[config.mk]
export PLATFORM = asap7
export DESIGN_NAME = irq_pending_latch_v
export DESIGN_NICKNAME = d
export VERILOG_FILES = /design/src/rtl/irq_pending_latch_v_pkg.sv /design/src/rtl/irq_pending_latch_v_sync_edge_det.sv /design/src/rtl/irq_pending_latch_v.sv
export SDC_FILE = /design/constraint.sdc
export NUM_CORES = 1
export LEC_CHECK = 0
export BUFFER_PORTS_ARGS = -buffer_cell BUFx3_ASAP7_75t_R
export CORE_UTILIZATION = 45
export CORNER = BC
export CTS_CLUSTER_SIZE = 16
export DETAILED_ROUTE_END_ITERATION = 16
export GPL_TIMING_DRIVEN = 1
export PLACE_DENSITY = 0.77
export SLEW_MARGIN = 20
export SYNTH_ARGS = -nofsm -noshare
export SYNTH_HDL_FRONTEND = slang
export SYNTH_SLANG_ARGS = --single-unit
[constraint.sdc]
# times in ps, capacitances in fF
create_clock -name i_clk -period 125 [get_ports i_clk]
set_input_delay 25 -clock i_clk [delete_from_list [all_inputs] [get_ports i_clk]]
set_output_delay 25 -clock i_clk [all_outputs]
set_load 2 [all_outputs]
[src/rtl/irq_pending_latch_v_pkg.sv]
// rtl/irq_pending_latch_v_pkg.sv - shared widths for the request latch and its priority encoder
package irq_pending_latch_v_pkg;

  // The encoder uses the same defaults, so both ends of i_code always agree.
  localparam int N_REQ_DEF  = 8;
  localparam int CODE_W_DEF = 3;

endpackage

[src/rtl/irq_pending_latch_v_sync_edge_det.sv]
// rtl/irq_pending_latch_v_sync_edge_det.sv - 3-flop synchronizer with rising-edge pulse for one request line
module sync_edge_det_v (
  input  logic i_clk,
  input  logic i_rst,
  input  logic i_req,
  output logic o_edge
);

  logic s1_q, s2_q, s3_q;

  always_ff @(posedge i_clk or posedge i_rst) begin
    if (i_rst) begin
      s1_q <= 1'b0;
      s2_q <= 1'b0;
      s3_q <= 1'b0;
    end else begin
      s1_q <= i_req;
      s2_q <= s1_q;
      s3_q <= s2_q;
    end
  end

  // s3 resets low, so a line held high through reset still yields one event.
  assign o_edge = s2_q & ~s3_q;

endmodule

[src/rtl/irq_pending_latch_v.sv]
// rtl/irq_pending_latch_v.sv - sticky pending/lost latch for asynchronous request lines
module irq_pending_latch_v
  import irq_pending_latch_v_pkg::*;
#(
  parameter int N_REQ  = N_REQ_DEF,
  parameter int CODE_W = CODE_W_DEF
) (
  input  logic              i_clk,
  input  logic              i_rst,
  input  logic [N_REQ-1:0]  i_req,
  input  logic [N_REQ-1:0]  i_mask,
  input  logic              i_ack,
  input  logic [CODE_W-1:0] i_ack_code,
  input  logic              i_clr_lost,
  output logic [N_REQ-1:0]  o_code,
  output logic              o_valid,
  output logic [N_REQ-1:0]  o_pending,
  output logic [N_REQ-1:0]  o_lost
);

  logic [N_REQ-1:0] edge_det;
  logic [N_REQ-1:0] ack_vec;
  logic [N_REQ-1:0] lost_set;
  logic [N_REQ-1:0] pending_q, pending_d;
  logic [N_REQ-1:0] lost_q, lost_d;

  for (genvar n = 0; n < N_REQ; n++) begin : g_sync
    sync_edge_det_v u_sync (
      .i_clk  (i_clk),
      .i_rst  (i_rst),
      .i_req  (i_req[n]),
      .o_edge (edge_det[n])
    );
  end

  // Codes past the top bit shift out of the vector and so acknowledge nothing.
  assign ack_vec = i_ack ? (N_REQ'(1) << i_ack_code) : '0;

  always_comb begin
    lost_set  = edge_det & pending_q & ~ack_vec;
    pending_d = edge_det | (pending_q & ~ack_vec);
    lost_d    = (i_clr_lost ? '0 : lost_q) | lost_set;
  end

  always_ff @(posedge i_clk or posedge i_rst) begin
    if (i_rst) begin
      pending_q <= '0;
      lost_q    <= '0;
    end else begin
      pending_q <= pending_d;
      lost_q    <= lost_d;
    end
  end

  assign o_code    = pending_q & i_mask;
  assign o_valid   = |o_code;
  assign o_pending = pending_q;
  assign o_lost    = lost_q;

endmodule

# Yosys cells after proc, flatten, opt, wreduce, memory -nomap -nowiden
# Index checks and enable logic that the tools add are counted.
dict set report totals {
  ff_bits 40
  in_bits 23
  out_inout_bits 25
}
dict set report op_classes {
  shifts 1
  n_mux 2
  bitwise 23
  reduce_logical 1
}
# operator count
set ops {}
lappend ops {{$and 8x8->8} 4}
lappend ops {{$mux 8} 2}
lappend ops {{$or 8x8->8} 2}
lappend ops {{$and 1x1->1} 8}
lappend ops {{$not 1->1} 8}
lappend ops {{$not 8->8} 1}
lappend ops {{$reduce_or 8->1} 1}
lappend ops {{$shl 1x3->8 const A} 1}

# Depth between registers and ports, before layout
# Gate-level depths: netlist (run 1).
dict set report logic_depth {
  word_depth 5
  ltp_mapped 3
  depth_no_buf 3
}

# Modules after synthesis
# From an unflattened synthesis (run 1), not the netlist that was laid out.
dict set report hier_totals {
  cells_unflattened 140
  hier_area_um2 23.022
}
# mod instances cells_each area_per_inst_um2
set by_module_without_submodules {}
lappend by_module_without_submodules {sync_edge_det_v 8 8 1.502}
lappend by_module_without_submodules {irq_pending_latch_v 1 76 11.008}

# Worst setup path before layout (run 1)
# OpenSTA, ideal clock, no wires.
dict set report synth_timing {
  kind {register -> output}
  start {register pending_q[0] (netlist: o_pending[0])}
  end {output o_valid}
  t_arrival_ps 113.7
  t_required_ps 100.0
  setup_slack_ps -13.7
  stages_incl_launch_ff 4
  path_cell_list {DFFASRHQNx1 -> INVx3 -> AO22x1 -> OR5x1}
}
dict set report synth_between {
  elab_chain_len 2
}
# item line_no
set synth_rtl {}
lappend synth_rtl {{from (decl)} irq_pending_latch_v.sv:24} ;# logic [N_REQ-1:0] pending_q, pending_d;
lappend synth_rtl {{from (signal assigned)} irq_pending_latch_v.sv:50} ;# pending_q <= pending_d;
lappend synth_rtl {{$and 8x8->8} irq_pending_latch_v.sv:55} ;# assign o_code = pending_q & i_mask;
lappend synth_rtl {{$reduce_or 8->1} irq_pending_latch_v.sv:56} ;# assign o_valid = |o_code;
lappend synth_rtl {{to (decl)} irq_pending_latch_v.sv:16} ;# output logic o_valid,
# Every way passes these cells.

# Worst setup path in the final report (run 1)
dict set report layout_timing {
  start {register pending_q[3] (netlist: o_pending[3])}
  end {output o_valid}
}
# Same word-level chain as after synthesis.

==> flow_summary.html, run 1 <==
<table>
<tr><th>Metric</th><th>Value</th></tr>
<tr><th colspan="2">Status</th></tr>
<tr><td>Outcome</td><td>complete, but fails checks</td></tr>
<tr><td>Violated checks</td><td>negative setup slack</td></tr>
<tr><th colspan="2">Finish</th></tr>
<tr><td>Final net count</td><td>288</td></tr>
<tr><td>Filler instances</td><td>225</td></tr>
<tr><td>Share of final-layout standard cells stronger than drive strength 1</td><td>0.444</td></tr>
<tr><td>Multi-input gate area in the final layout</td><td>5.34 um^2</td></tr>
<tr><td>Area growth from synthesis to layout</td><td>59.8%</td></tr>
<tr><td>Area of all placed cells without fillers</td><td>35.4 um^2</td></tr>
<tr><td>Sequential Area</td><td>15.2 um^2</td></tr>
<tr><td>Ant diodes</td><td>0</td></tr>
<tr><td>Final core utilization</td><td>0.753</td></tr>
<tr><th colspan="2">Drt</th></tr>
<tr><td>Wire length per cell</td><td>1.36 um</td></tr>
<tr><td>Via-to-Cell Ratio</td><td>5.18</td></tr>
<tr><td>Total M3 wirelength after detailed routing</td><td>213 um</td></tr>
<tr><td>M2 routed wirelength after detailed routing</td><td>149 um</td></tr>
<tr><td>Number of violations reported at the end of detailed-routing iteration 0</td><td>24</td></tr>
<tr><td>Top layer reached by signal wires</td><td>M5</td></tr>
<tr><td>M4 wire length</td><td>49 um</td></tr>
<tr><td>Detailed Route WL</td><td>429 um</td></tr>
<tr><td>First-pass iteration count of the detailed router</td><td>3</td></tr>
<tr><td>Residual DRC count</td><td>0</td></tr>
<tr><td>Detail Route Antenna Nets</td><td>0</td></tr>
<tr><td>Vias</td><td>1,636</td></tr>
<tr><th colspan="2">Placed design</th></tr>
<tr><td>Quantity of I/O buffers inserted on ports</td><td>47</td></tr>
<tr><td>Placer's final routability congestion estimate</td><td>0.508</td></tr>
<tr><td>Area of placed instances</td><td>30.6 um^2</td></tr>
<tr><td>HPWL Detailed</td><td>299 um</td></tr>
<tr><th colspan="2">Power and ir drop</th></tr>
<tr><td>Power, Total</td><td>1.01 mW</td></tr>
<tr><td>Static power due to leakage</td><td>19.6 nW</td></tr>
<tr><td>VDD IR-drop max</td><td>6820 uV</td></tr>
<tr><td>Pwr Density</td><td>28,400 nW/um^2</td></tr>
<tr><th colspan="2">Synth</th></tr>
<tr><td>Fraction of synthesized cell area taken by the top area cell type</td><td>0.684</td></tr>
<tr><td>Cell variety after synth</td><td>19</td></tr>
<tr><td>Leading cell types by count after synthesis</td><td>40 x DFFASRHQNx1_ASAP7_75t_R, 34 x INVx1_ASAP7_75t_R, 10 x AND2x2_ASAP7_75t_R, 9 x OAI22x1_ASAP7_75t_R, 6 x INVx2_ASAP7_75t_R</td></tr>
<tr><td>Library cell with the largest summed area after synthesis</td><td>DFFASRHQNx1_ASAP7_75t_R</td></tr>
<tr><td>Cell area after synthesis</td><td>22.2 um^2</td></tr>
<tr><td>Register bit count reported by yosys</td><td>40</td></tr>
<tr><td>Commonest register cell after synthesis</td><td>DFFASRHQNx1_ASAP7_75t_R</td></tr>
<tr><td>Ys Warns</td><td>1</td></tr>
<tr><td>Post-Syn Instances</td><td>130</td></tr>
<tr><td>Top cells by area in the synthesized netlist</td><td>DFFASRHQNx1_ASAP7_75t_R 68%, INVx1_ASAP7_75t_R 6.7%, OAI22x1_ASAP7_75t_R 5.9%</td></tr>
<tr><td>Cell with the most instances after synthesis</td><td>DFFASRHQNx1_ASAP7_75t_R</td></tr>
<tr><td>Portion of the post-synthesis area used by sequential elements</td><td>0.684</td></tr>
<tr><td>Fraction of synthesis flops using an asynchronous set or reset pin</td><td>1.00</td></tr>
<tr><td>Avg Synthesized Cell Area</td><td>0.171 um^2</td></tr>
<tr><th colspan="2">STA</th></tr>
<tr><td>Setup repair after global routing missed its margin</td><td>true</td></tr>
<tr><td>Worst Max-Slew Pin Slew</td><td>59.9 ps</td></tr>
<tr><td>Timing-limited maximum frequency</td><td>5440 MHz</td></tr>
<tr><td>Number of endpoints failing setup at the final stage</td><td>25</td></tr>
<tr><td>Final Hold Fails</td><td>0</td></tr>
<tr><td>Worst setup skew after layout</td><td>3.88 ps</td></tr>
<tr><td>Final period utilization</td><td>1.47</td></tr>
<tr><td>Final Max Slew Viols</td><td>0</td></tr>
<tr><td>Final Critical Period</td><td>184 ps</td></tr>
<tr><td>Slew margin rel.</td><td>0.813</td></tr>
<tr><td>Final worst-path setup slack</td><td>-58.7 ps</td></tr>
<tr><th colspan="2">Run</th></tr>
<tr><td>MaxCap Viol Count</td><td>0</td></tr>
<tr><th colspan="2">Global route</th></tr>
<tr><td>Remaining Overflow, GRT</td><td>0</td></tr>
<tr><td>GRT Overall Usage</td><td>0.0715</td></tr>
<tr><td>Largest net degree at the start of global routing</td><td>41</td></tr>
<tr><td>First-pass GRT wire length</td><td>718 um</td></tr>
<tr><td>Vias in the first global route</td><td>1,588</td></tr>
<tr><th colspan="2">Worst setup path</th></tr>
<tr><td>Data required time at the worst endpoint</td><td>100 ps</td></tr>
<tr><td>Launching element type of the critical path</td><td>register</td></tr>
<tr><td>Data arrival, critical path</td><td>159 ps</td></tr>
<tr><td>Crit end category</td><td>output port</td></tr>
<tr><td>Worst stage delay on the critical path</td><td>51 ps</td></tr>
<tr><td>Buffers plus inverters on the worst setup path</td><td>2</td></tr>
<tr><td>Type of the worst setup path</td><td>reg -&gt; out</td></tr>
<tr><td>Cell-by-cell listing of the critical path</td><td>INVx3, AO22x1, OR5x1, BUFx3</td></tr>
<tr><td>Worst Path Max Fanout</td><td>2</td></tr>
<tr><td>Cell type group with the largest total delay on the critical path</td><td>flip-flops</td></tr>
<tr><td>Slowest cell on the critical path</td><td>DFFASRHQNx1_ASAP7_75t_R</td></tr>
<tr><th colspan="2">Floorplan</th></tr>
<tr><td>Die extent in y</td><td>9.02 um</td></tr>
<tr><td>Overall die area</td><td>81.4 um^2</td></tr>
<tr><td>Die width</td><td>9.02 um</td></tr>
<tr><td>Site Rows</td><td>25</td></tr>
<tr><td># IOs</td><td>48</td></tr>
<tr><td>Initial cell density of the core</td><td>0.472</td></tr>
<tr><td>Core Area</td><td>47.0 um^2</td></tr>
<tr><th colspan="2">Clocking</th></tr>
<tr><td>Number of buffers on the longest clock path</td><td>2</td></tr>
<tr><td>Maximum level of the CTS H-tree</td><td>2</td></tr>
<tr><td>Number of clock sinks seen by CTS</td><td>40</td></tr>
<tr><td>Clock tree from TritonCTS</td><td>done</td></tr>
<tr><td>Clock transition at the registers of the reported paths</td><td>29 ps</td></tr>
<tr><td>Number of buffers inserted during clock tree synthesis</td><td>5</td></tr>
<tr><td>Later-pin clock latency in the skew report</td><td>39 ps</td></tr>
<tr><td>CTS Root Cell</td><td>BUFx2_ASAP7_75t_R</td></tr>
<tr><th colspan="2">Hold path</th></tr>
<tr><td>Hold/Removal Path Class</td><td>in -&gt; reg</td></tr>
</table>
-- where the power goes --
group	switching (mW)	internal [mW]
combinational	0.118	0.165
clock	0.162	0.118
sequential	0.0187	0.425
-- placed cells by master (no fill, tap or decap) --
cell type	count
INVx2_ASAP7_75t_R	6
DFFASRHQNx1_ASAP7_75t_R	40
NAND2x1_ASAP7_75t_R	2
TIEHIx1_ASAP7_75t_R	40
BUFx4f_ASAP7_75t_R	1
AO32x1_ASAP7_75t_R	3
AND2x2_ASAP7_75t_R	3
BUFx3_ASAP7_75t_R	48
OR5x1_ASAP7_75t_R	1
AO22x2_ASAP7_75t_R	1
AO22x1_ASAP7_75t_R	2
AND2x4_ASAP7_75t_R	8
BUFx2_ASAP7_75t_R	23
INVx4_ASAP7_75t_R	1
BUFx6f_ASAP7_75t_R	23
INVx1_ASAP7_75t_R	34
AO21x1_ASAP7_75t_R	4
INVx3_ASAP7_75t_R	3
BUFx12_ASAP7_75t_R	1
OR4x1_ASAP7_75t_R	2
AND4x1_ASAP7_75t_R	2
OAI22x1_ASAP7_75t_R	9
NOR2x1_ASAP7_75t_R	2
AND3x1_ASAP7_75t_R	3
OR3x1_ASAP7_75t_R	4
-- state kept, by name, summed over array words and instances (netlist names) --
register            cells
g_sync.u_sync.s2_q      8
g_sync.u_sync.s3_q      8
o_lost                  8
o_pending               8
g_sync.u_sync.s1_q      8
-- cell type report --
cell class,count,area share
sequential,40,0.428
timing repair buffer,90,0.253
multi-input combinational,46,0.151
inverter,42,0.0560
tie,40,0.0494
tap,50,0.0412
clock buffer,6,0.0169
clock inverter,2,0.00453
-- logic make-up after synthesis --
| group | Yosys count | synth area share |
|---|---|---|
| other | 1 | 0.00197 |
| AOI/OAI and AO/OA | 19 | 0.108 |
| and+or+nand+nor | 27 | 0.113 |
| DFF | 40 | 0.684 |
| buffers and inverters | 43 | 0.0927 |
-- through the flow --
| stage | cells | TNS, ps | hold slack [ps] | setup slack (ps) |
|---|---|---|---|---|
| final | 316 | -595 | 4.13 | -58.7 |
| after global routing | 316 | -727 | 1.62 | -64.2 |
| after CTS | 313 | -590 | 1.22 | -58.7 |
| after detailed placement | 278 | -15.8 | 25.2 | -15.8 |
| after global placement | 278 | -15.4 | 25.2 | -15.4 |
| after floorplan | 169 | -13.7 | 15.0 | -13.7 |
-- final timing paths --
kind | startpoint | endpoint | slack, ps | depth (start not counted)
setup / recovery | o_pending[3] | o_valid | -59 | 4
hold / removal | i_req[2] | g_sync[2].u_sync.s1_q | 4 | 3
setup reg to reg | o_pending[3] | o_lost[3] | 8 | 3
hold reg to reg | g_sync[6].u_sync.s1_q | g_sync[6].u_sync.s2_q | 30 | 1
max in group asynchronous | i_rst | o_pending[5] | 92 | 4
min in group asynchronous | i_rst | g_sync[2].u_sync.s1_q | 9 | 4
-- per-layer routing --
layer / vias up / track usage
M1: 630 / -
M2: 886 / 0.144
M3: 98 / 0.150
M4: 22 / 0.0323
M5: 0 / 0.0229
M6: 0 / 0
M7: - / 0
-- what timing repair did --
item,4_1_cts,5_1_grt
setup buffers,15,8
pin swaps,6,8
hold buffers,17,1
gates resized for setup,40,3
endpoints found under the setup margin,25,27
endpoints found under the hold margin,13,3
-- tightest hold or removal path, delay by kind of cell --
family / cells / cell delay, ps
buffers and inverters: 3 / 34
No activity file was read; power rests on OpenSTA's default activity.
==> inputs of run 2 (changes only) <==
Settings changed: PLACE_DENSITY 0.77 to not set, PLACE_DENSITY_LB_ADDON set to 0.12.
Clock period 125 ps to 170 ps, I/O delays scaled along.
==> run 2 against run 1 <==
Effect of this change:
- the flow still finishes with violations (negative setup slack)
- hold slack lost 0.33 ps
- combinational power shrank 44%
- clock power shrank 27%
- critical endpoint unchanged
- highest routed layer unchanged
- power shrank 31%
- count of clock-buffer cells in the layout grew 1
==> flow_summary.html, run 2 (synthesis gave the netlist of run 1 again) <==
<table>
<tr><th>Metric</th><th>Value</th></tr>
<tr><th colspan="2">Placed design</th></tr>
<tr><td>Area of placed instances</td><td>29.6 um^2 (-3.3%)</td></tr>
<tr><td>Worst slack, placed</td><td>11.5 ps (+27.4 ps)</td></tr>
<tr><td>Placer's final routability congestion estimate</td><td>0.500 (-1.4%)</td></tr>
<tr><td>Number of instances in the placed design</td><td>267 (-4.0%)</td></tr>
<tr><td>HPWL Detailed</td><td>308 um (+2.7%)</td></tr>
<tr><td>Quantity of I/O buffers inserted on ports</td><td>47 (unchanged)</td></tr>
<tr><th colspan="2">Global route</th></tr>
<tr><td>Largest net degree at the start of global routing</td><td>41 (unchanged)</td></tr>
<tr><td>Global route hottest layer</td><td>M3</td></tr>
<tr><td>GRT Overall Usage</td><td>0.0660 (-0.00551)</td></tr>
<tr><td>GRT M4 Usage</td><td>0.0328 (+0.000521)</td></tr>
<tr><td>M2 track demand over resource in global routing</td><td>0.129 (-0.0143)</td></tr>
<tr><td>First-pass GRT wire length</td><td>654 um (-8.9%)</td></tr>
<tr><td>Remaining Overflow, GRT</td><td>0 (unchanged)</td></tr>
<tr><td>M3 routing resource usage after global routing</td><td>0.131 (-0.0193)</td></tr>
<tr><td>Vias in the first global route</td><td>1,473 (-7.2%)</td></tr>
<tr><th colspan="2">Finish</th></tr>
<tr><td>Sequential Area</td><td>15.2 um^2 (unchanged)</td></tr>
<tr><td>Ant diodes</td><td>0 (unchanged)</td></tr>
<tr><td>Share of final-layout standard cells stronger than drive strength 1</td><td>0.407 (-0.0364)</td></tr>
<tr><td>Final net count</td><td>270 (-6.3%)</td></tr>
<tr><td>Non-filler instance count after layout</td><td>298 (-5.7%)</td></tr>
<tr><td>Multi-input gate area in the final layout</td><td>5.06 um^2 (-5.2%)</td></tr>
<tr><td>Final core utilization</td><td>0.688 (-0.0657)</td></tr>
<tr><td>Highest-count cells in the layout ignoring fill and taps</td><td>54 x BUFx3_ASAP7_75t_R, 40 x DFFASRHQNx1_ASAP7_75t_R, 40 x TIEHIx1_ASAP7_75t_R</td></tr>
<tr><td>Most frequent standard cell in the layout excluding fill and tap cells</td><td>BUFx3_ASAP7_75t_R</td></tr>
<tr><td>Filler instances</td><td>260 (+16%)</td></tr>
<tr><td>Area growth from synthesis to layout</td><td>45.8%</td></tr>
<tr><td>Area of all placed cells without fillers</td><td>32.3 um^2 (-8.7%)</td></tr>
<tr><th colspan="2">STA</th></tr>
<tr><td>Setup repair after global routing missed its margin</td><td>true</td></tr>
<tr><td>Final worst-path setup slack</td><td>-25.7 ps (+33.0 ps)</td></tr>
<tr><td>Final Max Slew Viols</td><td>0 (unchanged)</td></tr>
<tr><td>Final period utilization</td><td>1.15</td></tr>
<tr><td>Number of endpoints failing setup at the final stage</td><td>3 (-88%)</td></tr>
<tr><td>Fin Setup TNS</td><td>-29.5 ps (+566 ps)</td></tr>
<tr><td>Worst setup skew after layout</td><td>3.07 ps (-0.816 ps)</td></tr>
<tr><td>Final Hold Fails</td><td>0 (unchanged)</td></tr>
<tr><td>Post-route worst hold slack</td><td>3.80 ps (-0.327 ps)</td></tr>
<tr><td>Worst Max-Slew Pin Slew</td><td>88.5 ps (+28.6 ps)</td></tr>
<tr><td>Timing-limited maximum frequency</td><td>5110 MHz</td></tr>
<tr><td>Final Critical Period</td><td>196 ps</td></tr>
<tr><td>Slew margin rel.</td><td>0.724 (-0.0893)</td></tr>
<tr><th colspan="2">Floorplan</th></tr>
<tr><td>Die width</td><td>9.02 um (unchanged)</td></tr>
<tr><td>Site Rows</td><td>25 (unchanged)</td></tr>
<tr><td>Overall die area</td><td>81.4 um^2 (unchanged)</td></tr>
<tr><td># IOs</td><td>48 (unchanged)</td></tr>
<tr><td>Die extent in y</td><td>9.02 um (unchanged)</td></tr>
<tr><td>Initial cell density of the core</td><td>0.472 (unchanged)</td></tr>
<tr><td>Core Area</td><td>47.0 um^2 (unchanged)</td></tr>
<tr><th colspan="2">Worst setup path</th></tr>
<tr><td>Launching point of the worst reg2reg path</td><td>o_pending[3]</td></tr>
<tr><td>Worst flop-to-flop path endpoint</td><td>o_lost[3]</td></tr>
<tr><td>Crit end category</td><td>output port</td></tr>
<tr><td>Worst Path Max Fanout</td><td>2 (unchanged)</td></tr>
<tr><td>Number of cells on the worst reg-to-reg path</td><td>3 (unchanged)</td></tr>
<tr><td>Worst-case register-to-register setup slack</td><td>53 ps (+45 ps)</td></tr>
<tr><td>Launching element type of the critical path</td><td>register</td></tr>
<tr><td>Data arrival, critical path</td><td>162 ps (+3 ps)</td></tr>
<tr><td>Data required time at the worst endpoint</td><td>136 ps (+36 ps)</td></tr>
<tr><td>Type of the worst setup path</td><td>reg -&gt; out</td></tr>
<tr><th colspan="2">Drt</th></tr>
<tr><td>Number of violations reported at the end of detailed-routing iteration 0</td><td>24 (unchanged)</td></tr>
<tr><td>Via-to-Cell Ratio</td><td>5.16 (-0.31%)</td></tr>
<tr><td>Vias</td><td>1,538 (-6.0%)</td></tr>
<tr><td>Residual DRC count</td><td>0 (unchanged)</td></tr>
<tr><td>First-pass iteration count of the detailed router</td><td>3 (unchanged)</td></tr>
<tr><td>Wire length per cell</td><td>1.37 um (+1.1%)</td></tr>
<tr><td>Detail Route Antenna Nets</td><td>0 (unchanged)</td></tr>
<tr><td>Detailed Route WL</td><td>409 um (-4.7%)</td></tr>
<tr><th colspan="2">Clocking</th></tr>
<tr><td>Maximum level of the CTS H-tree</td><td>2 (unchanged)</td></tr>
<tr><td>Clock tree from TritonCTS</td><td>done</td></tr>
<tr><td>CTS Root Cell</td><td>BUFx2_ASAP7_75t_R</td></tr>
<tr><td>Clock transition at the registers of the reported paths</td><td>26 ps (-3 ps)</td></tr>
<tr><td>Later-pin clock latency in the skew report</td><td>38 ps (about the same)</td></tr>
<tr><td>Number of buffers on the longest clock path</td><td>2 (unchanged)</td></tr>
<tr><td>Number of clock sinks seen by CTS</td><td>40 (unchanged)</td></tr>
<tr><td>Number of buffers inserted during clock tree synthesis</td><td>5 (unchanged)</td></tr>
<tr><th colspan="2">Hold path</th></tr>
<tr><td>WHS Endpoint</td><td>o_lost[6]</td></tr>
<tr><td>Min-Delay Startpoint</td><td>i_clr_lost</td></tr>
<tr><td>Hold/Removal Path Class</td><td>in -&gt; reg</td></tr>
<tr><td>Hold path depth</td><td>2 (-1)</td></tr>
<tr><th colspan="2">Status</th></tr>
<tr><td>Outcome</td><td>complete, but fails checks</td></tr>
<tr><td>Violated checks</td><td>negative setup slack</td></tr>
<tr><th colspan="2">Run</th></tr>
<tr><td>MaxCap Viol Count</td><td>0 (unchanged)</td></tr>
<tr><th colspan="2">Power and ir drop</th></tr>
<tr><td>Pwr Density</td><td>21,300 nW/um^2 (-25%)</td></tr>
<tr><td>Power, Total</td><td>0.690 mW (-31%)</td></tr>
<tr><td>VDD IR-drop max</td><td>5280 uV (-23%)</td></tr>
<tr><td>Static power due to leakage</td><td>15.6 nW (-21%)</td></tr>
</table>
run 2: cell types whose count changed in the layout (fill, tap and decap cells not counted):
cell | previous run | this run
BUFx6f_ASAP7_75t_R | 23 | 2
BUFx3_ASAP7_75t_R | 48 | 54
AND2x2_ASAP7_75t_R | 3 | 8
AND2x4_ASAP7_75t_R | 8 | 3
AO22x1_ASAP7_75t_R | 2 | 1
AO22x2_ASAP7_75t_R | 1 | 2
BUFx2_ASAP7_75t_R | 23 | 22
BUFx4f_ASAP7_75t_R | 1 | 0
INVx4_ASAP7_75t_R | 1 | 0
run 2: worst max-delay path, cell delays in order, from the launching register on:
cell and delay [ps]:
DFFASRHQNx1_ASAP7_75t_R 51, INVx3_ASAP7_75t_R 7, AO22x2_ASAP7_75t_R 18, OR5x1_ASAP7_75t_R 32, BUFx3_ASAP7_75t_R 15
run 2: worst max-delay path by stage:
stage / startpoint / slack (ps) / cells after the start / endpoint
global placement: o_pending[3] / 13 / 4 / o_valid
detailed placement: o_pending[3] / 12 / 4 / o_valid
floorplan: o_pending[0] / 22 / 3 / o_valid
global route: o_pending[3] / -33 / 4 / o_valid
finish: o_pending[3] / -26 / 4 / o_valid
CTS: o_pending[3] / -27 / 4 / o_valid
run 2: metal layers:
metal | wire length [um] | up-vias
M4 | 40 | 28
M5 | 26 | 0
M7 | 0 | -
M6 | 0 | 0
M3 | 204 | 92
M1 | - | 594
M2 | 138 | 824
run 2: layout make-up:
| type | count | share of cell area |
|---|---|---|
| flip-flops and latches | 40 | 0.469 |
| multi-input cells | 46 | 0.156 |
| clock inverters | 1 | 0.00225 |
| inverters | 42 | 0.0613 |
| clock buffers | 7 | 0.0207 |
| tie cells | 40 | 0.0541 |
| repair buffers | 72 | 0.191 |
| well taps | 50 | 0.0451 |
run 2: timing repair:
item,CTS,global route
pin swaps,1,1
hold buffers,8,8
gates resized for setup,2,5
setup endpoints to repair,1,3
setup buffers,5,4
endpoints found under the hold margin,8,8
run 2: power breakdown:
part	switching (mW)	internal [mW]	total, mW
combinational	0.0751	0.0832	0.158
clock	0.113	0.0902	0.204
sequential	0.0154	0.313	0.328
==> inputs of run 3 (changes only) <==
Clock period 170 ps to 190 ps, I/O delays scaled along.
==> run 3 against run 2 <==
Effect of this change:
- the flow still finishes with violations (negative setup slack)
- routed wire length up 0.24%
- worst setup slack better by 15 ps
- cell area down 2.0%
- global-route usage up 0.10 points
- utilization down 1.4 points
- critical path type unchanged
- largest power group unchanged
- highest routed layer unchanged
==> flow_summary.html, run 3 (synthesis gave the netlist of run 1 again) <==
<table>
<tr><th>Metric</th><th>Value</th></tr>
<tr><th colspan="2">Status</th></tr>
<tr><td>Outcome</td><td>complete, but fails checks</td></tr>
<tr><td>Violated checks</td><td>negative setup slack</td></tr>
<tr><th colspan="2">STA</th></tr>
<tr><td>Final Hold Fails</td><td>0 (unchanged)</td></tr>
<tr><td>Slew margin rel.</td><td>0.736 (+0.0120)</td></tr>
<tr><td>Timing-limited maximum frequency</td><td>4980 MHz</td></tr>
<tr><td>Final Max Slew Viols</td><td>0 (unchanged)</td></tr>
<tr><td>Fin Setup TNS</td><td>-10.7 ps (+18.8 ps)</td></tr>
<tr><td>Final Critical Period</td><td>201 ps</td></tr>
<tr><td>Final worst-path setup slack</td><td>-10.7 ps (+15.0 ps)</td></tr>
<tr><td>Number of endpoints failing setup at the final stage</td><td>1 (-2)</td></tr>
<tr><td>Worst Max-Slew Pin Slew</td><td>84.6 ps (-3.84 ps)</td></tr>
<tr><td>Worst setup skew after layout</td><td>3.52 ps (+0.459 ps)</td></tr>
<tr><td>Setup repair after global routing missed its margin</td><td>true</td></tr>
<tr><td>Final period utilization</td><td>1.06</td></tr>
<tr><th colspan="2">Finish</th></tr>
<tr><td>Share of final-layout standard cells stronger than drive strength 1</td><td>0.388 (-0.0198)</td></tr>
<tr><td>Final net count</td><td>262 (-3.0%)</td></tr>
<tr><td>Filler instances</td><td>251 (-3.5%)</td></tr>
<tr><td>Non-filler instance count after layout</td><td>290 (-2.7%)</td></tr>
<tr><td>Area of all placed cells without fillers</td><td>31.7 um^2 (-2.0%)</td></tr>
<tr><td>Highest-count cells in the layout ignoring fill and taps</td><td>54 x BUFx3_ASAP7_75t_R, 40 x DFFASRHQNx1_ASAP7_75t_R, 40 x TIEHIx1_ASAP7_75t_R</td></tr>
<tr><td>Ant diodes</td><td>0 (unchanged)</td></tr>
<tr><td>Most frequent standard cell in the layout excluding fill and tap cells</td><td>BUFx3_ASAP7_75t_R</td></tr>
<tr><td>Area growth from synthesis to layout</td><td>42.9%</td></tr>
<tr><th colspan="2">Floorplan</th></tr>
<tr><td>Site Rows</td><td>25 (unchanged)</td></tr>
<tr><td>Die width</td><td>9.02 um (unchanged)</td></tr>
<tr><td># IOs</td><td>48 (unchanged)</td></tr>
<tr><td>Die extent in y</td><td>9.02 um (unchanged)</td></tr>
<tr><td>Core Area</td><td>47.0 um^2 (unchanged)</td></tr>
<tr><td>Initial cell density of the core</td><td>0.472 (unchanged)</td></tr>
<tr><td>Overall die area</td><td>81.4 um^2 (unchanged)</td></tr>
<tr><th colspan="2">Power and ir drop</th></tr>
<tr><td>Part of the power in combinational logic</td><td>0.224 (-0.005)</td></tr>
<tr><td>VDD IR-drop max</td><td>3290 uV (-38%)</td></tr>
<tr><td>Pwr Density</td><td>19,400 nW/um^2 (-9.3%)</td></tr>
<tr><td>Design internal power</td><td>0.431 mW (-11%)</td></tr>
<tr><td>Power, Total</td><td>0.614 mW (-11%)</td></tr>
<tr><td>Static power due to leakage</td><td>15.1 nW (-3.1%)</td></tr>
<tr><td>Sw Pwr</td><td>0.182 mW (-11%)</td></tr>
<tr><td>Seq pwr share</td><td>0.478 (+0.003)</td></tr>
<tr><td>Switching part of the total</td><td>0.297 (+0.00130)</td></tr>
<tr><td>Clock network fraction of design power</td><td>0.298 (+0.003)</td></tr>
<tr><th colspan="2">Worst setup path</th></tr>
<tr><td>Type of the worst setup path</td><td>reg -&gt; out</td></tr>
<tr><td>Beginning of the critical path</td><td>o_pending[0]</td></tr>
<tr><td>Data arrival, critical path</td><td>163 ps (about the same)</td></tr>
<tr><td>Launching point of the worst reg2reg path</td><td>o_pending[3]</td></tr>
<tr><td>Crit end category</td><td>output port</td></tr>
<tr><td>Data required time at the worst endpoint</td><td>152 ps (+16 ps)</td></tr>
<tr><td>Worst Path Max Fanout</td><td>2 (unchanged)</td></tr>
<tr><td>Launching element type of the critical path</td><td>register</td></tr>
<tr><th colspan="2">Global route</th></tr>
<tr><td>GRT M4 Usage</td><td>0.0318 (-0.00104)</td></tr>
<tr><td>GRT Overall Usage</td><td>0.0670 (+0.00102)</td></tr>
<tr><td>Global route hottest layer</td><td>M3</td></tr>
<tr><td>M3 routing resource usage after global routing</td><td>0.134 (+0.00281)</td></tr>
<tr><td>Largest net degree at the start of global routing</td><td>41 (unchanged)</td></tr>
<tr><td>Vias in the first global route</td><td>1,483 (+0.68%)</td></tr>
<tr><td>M2 track demand over resource in global routing</td><td>0.131 (+0.00146)</td></tr>
<tr><td>Remaining Overflow, GRT</td><td>0 (unchanged)</td></tr>
<tr><td>First-pass GRT wire length</td><td>660 um (+0.92%)</td></tr>
<tr><th colspan="2">Run</th></tr>
<tr><td>MaxCap Viol Count</td><td>0 (unchanged)</td></tr>
<tr><th colspan="2">Clocking</th></tr>
<tr><td>Later-pin clock latency in the skew report</td><td>39 ps (about the same)</td></tr>
<tr><td>Clock transition at the registers of the reported paths</td><td>27 ps (about the same)</td></tr>
<tr><td>Number of buffers on the longest clock path</td><td>2 (unchanged)</td></tr>
<tr><td>Number of clock sinks seen by CTS</td><td>40 (unchanged)</td></tr>
<tr><td>Number of buffers inserted during clock tree synthesis</td><td>5 (unchanged)</td></tr>
<tr><td>CTS Root Cell</td><td>BUFx2_ASAP7_75t_R</td></tr>
<tr><td>Clock tree from TritonCTS</td><td>done</td></tr>
<tr><td>Maximum level of the CTS H-tree</td><td>2 (unchanged)</td></tr>
<tr><th colspan="2">Drt</th></tr>
<tr><td>Vias</td><td>1,499 (-2.5%)</td></tr>
<tr><td>Wire length per cell</td><td>1.41 um (+3.0%)</td></tr>
<tr><td>M2 routed wirelength after detailed routing</td><td>134 um (-2.9%)</td></tr>
<tr><td>Residual DRC count</td><td>0 (unchanged)</td></tr>
<tr><td>M4 wire length</td><td>45 um (+13%)</td></tr>
<tr><td>Detailed Route WL</td><td>410 um (+0.24%)</td></tr>
<tr><td>Total M3 wirelength after detailed routing</td><td>202 um (-0.98%)</td></tr>
<tr><td>Number of violations reported at the end of detailed-routing iteration 0</td><td>16 (-33%)</td></tr>
<tr><td>Detail Route Antenna Nets</td><td>0 (unchanged)</td></tr>
<tr><td>First-pass iteration count of the detailed router</td><td>3 (unchanged)</td></tr>
<tr><td>Via-to-Cell Ratio</td><td>5.17 (+0.15%)</td></tr>
<tr><th colspan="2">Placed design</th></tr>
<tr><td>Worst slack, placed</td><td>26.8 ps (+15.2 ps)</td></tr>
<tr><td>Placer's final routability congestion estimate</td><td>0.505 (+0.98%)</td></tr>
<tr><td>Number of instances in the placed design</td><td>266 (-0.37%)</td></tr>
<tr><td>Quantity of I/O buffers inserted on ports</td><td>47 (unchanged)</td></tr>
<tr><td>Area of placed instances</td><td>29.5 um^2 (-0.30%)</td></tr>
<tr><td>HPWL Detailed</td><td>313 um (+1.7%)</td></tr>
<tr><th colspan="2">Hold path</th></tr>
<tr><td>Hold/Removal Path Class</td><td>in -&gt; reg</td></tr>
<tr><td>Min-Delay Startpoint</td><td>i_req[3]</td></tr>
</table>
## run 3: per-stage QoR
stage / util / hold slack (ps)
floorplan: - / 28.0
global placement: 0.627 / 31.0
detailed placement: 0.627 / 31.4
CTS: 0.669 / 4.87
global route: 0.674 / 2.73
finish: 0.674 / 5.80
## run 3: area by class of cell
| class | count | area [um^2] | share of cell area |
|---|---|---|---|
| multi-input combinational | 46 | 5.00 | 0.158 |
| sequential | 40 | 15.2 | 0.478 |
| tap | 50 | 1.46 | 0.0460 |
| clock buffer | 7 | 0.671 | 0.0212 |
| inverter | 42 | 1.98 | 0.0626 |
| clock inverter | 1 | 0.0729 | 0.00230 |
| tie | 40 | 1.75 | 0.0552 |
| timing repair buffer | 64 | 5.60 | 0.177 |
## run 3: layer usage
metal	vias up	part of all wire
M4	32	0.11
M1	578	-
M2	796	0.33
M7	-	0
M5	0	0.066
M3	93	0.49
M6	0	0
## run 3: worst paths after layout
path                       cells past startpoint               endpoint  slack (ps)
setup / recovery                               4                o_valid         -11
hold / removal                                 2  g_sync[3].u_sync.s1_q           6
setup reg to reg                               3              o_lost[3]          75
hold reg to reg                                1  g_sync[6].u_sync.s2_q          32
max in group asynchronous                      3              o_lost[0]         147
min in group asynchronous                      3  g_sync[2].u_sync.s1_q          22
## run 3: critical path, stage by stage, from the launching register on
cell	delay [ps]
DFFASRHQNx1_ASAP7_75t_R	52
INVx3_ASAP7_75t_R	7
AO22x2_ASAP7_75t_R	19
OR5x1_ASAP7_75t_R	31
BUFx3_ASAP7_75t_R	15
## run 3: power groups by stage
stage / clock, mW / sequential [mW] / combinational (mW)
final: 0.183 / 0.293 / 0.137
after global routing: 0.194 / 0.295 / 0.143
after CTS: 0.185 / 0.294 / 0.134
after detailed placement: 0 / 0.303 / 0.120
after global placement: 0 / 0.302 / 0.119
after floorplan: 0 / 0.302 / 0.0679
## run 3: timing repair
action,4_1_cts,5_1_grt
gates resized for setup,2,4
pin swaps,2,0
gates cloned,0,0
hold buffers,8,0
endpoints found under the hold margin,8,0
setup buffers,7,1
setup endpoints to repair,1,1
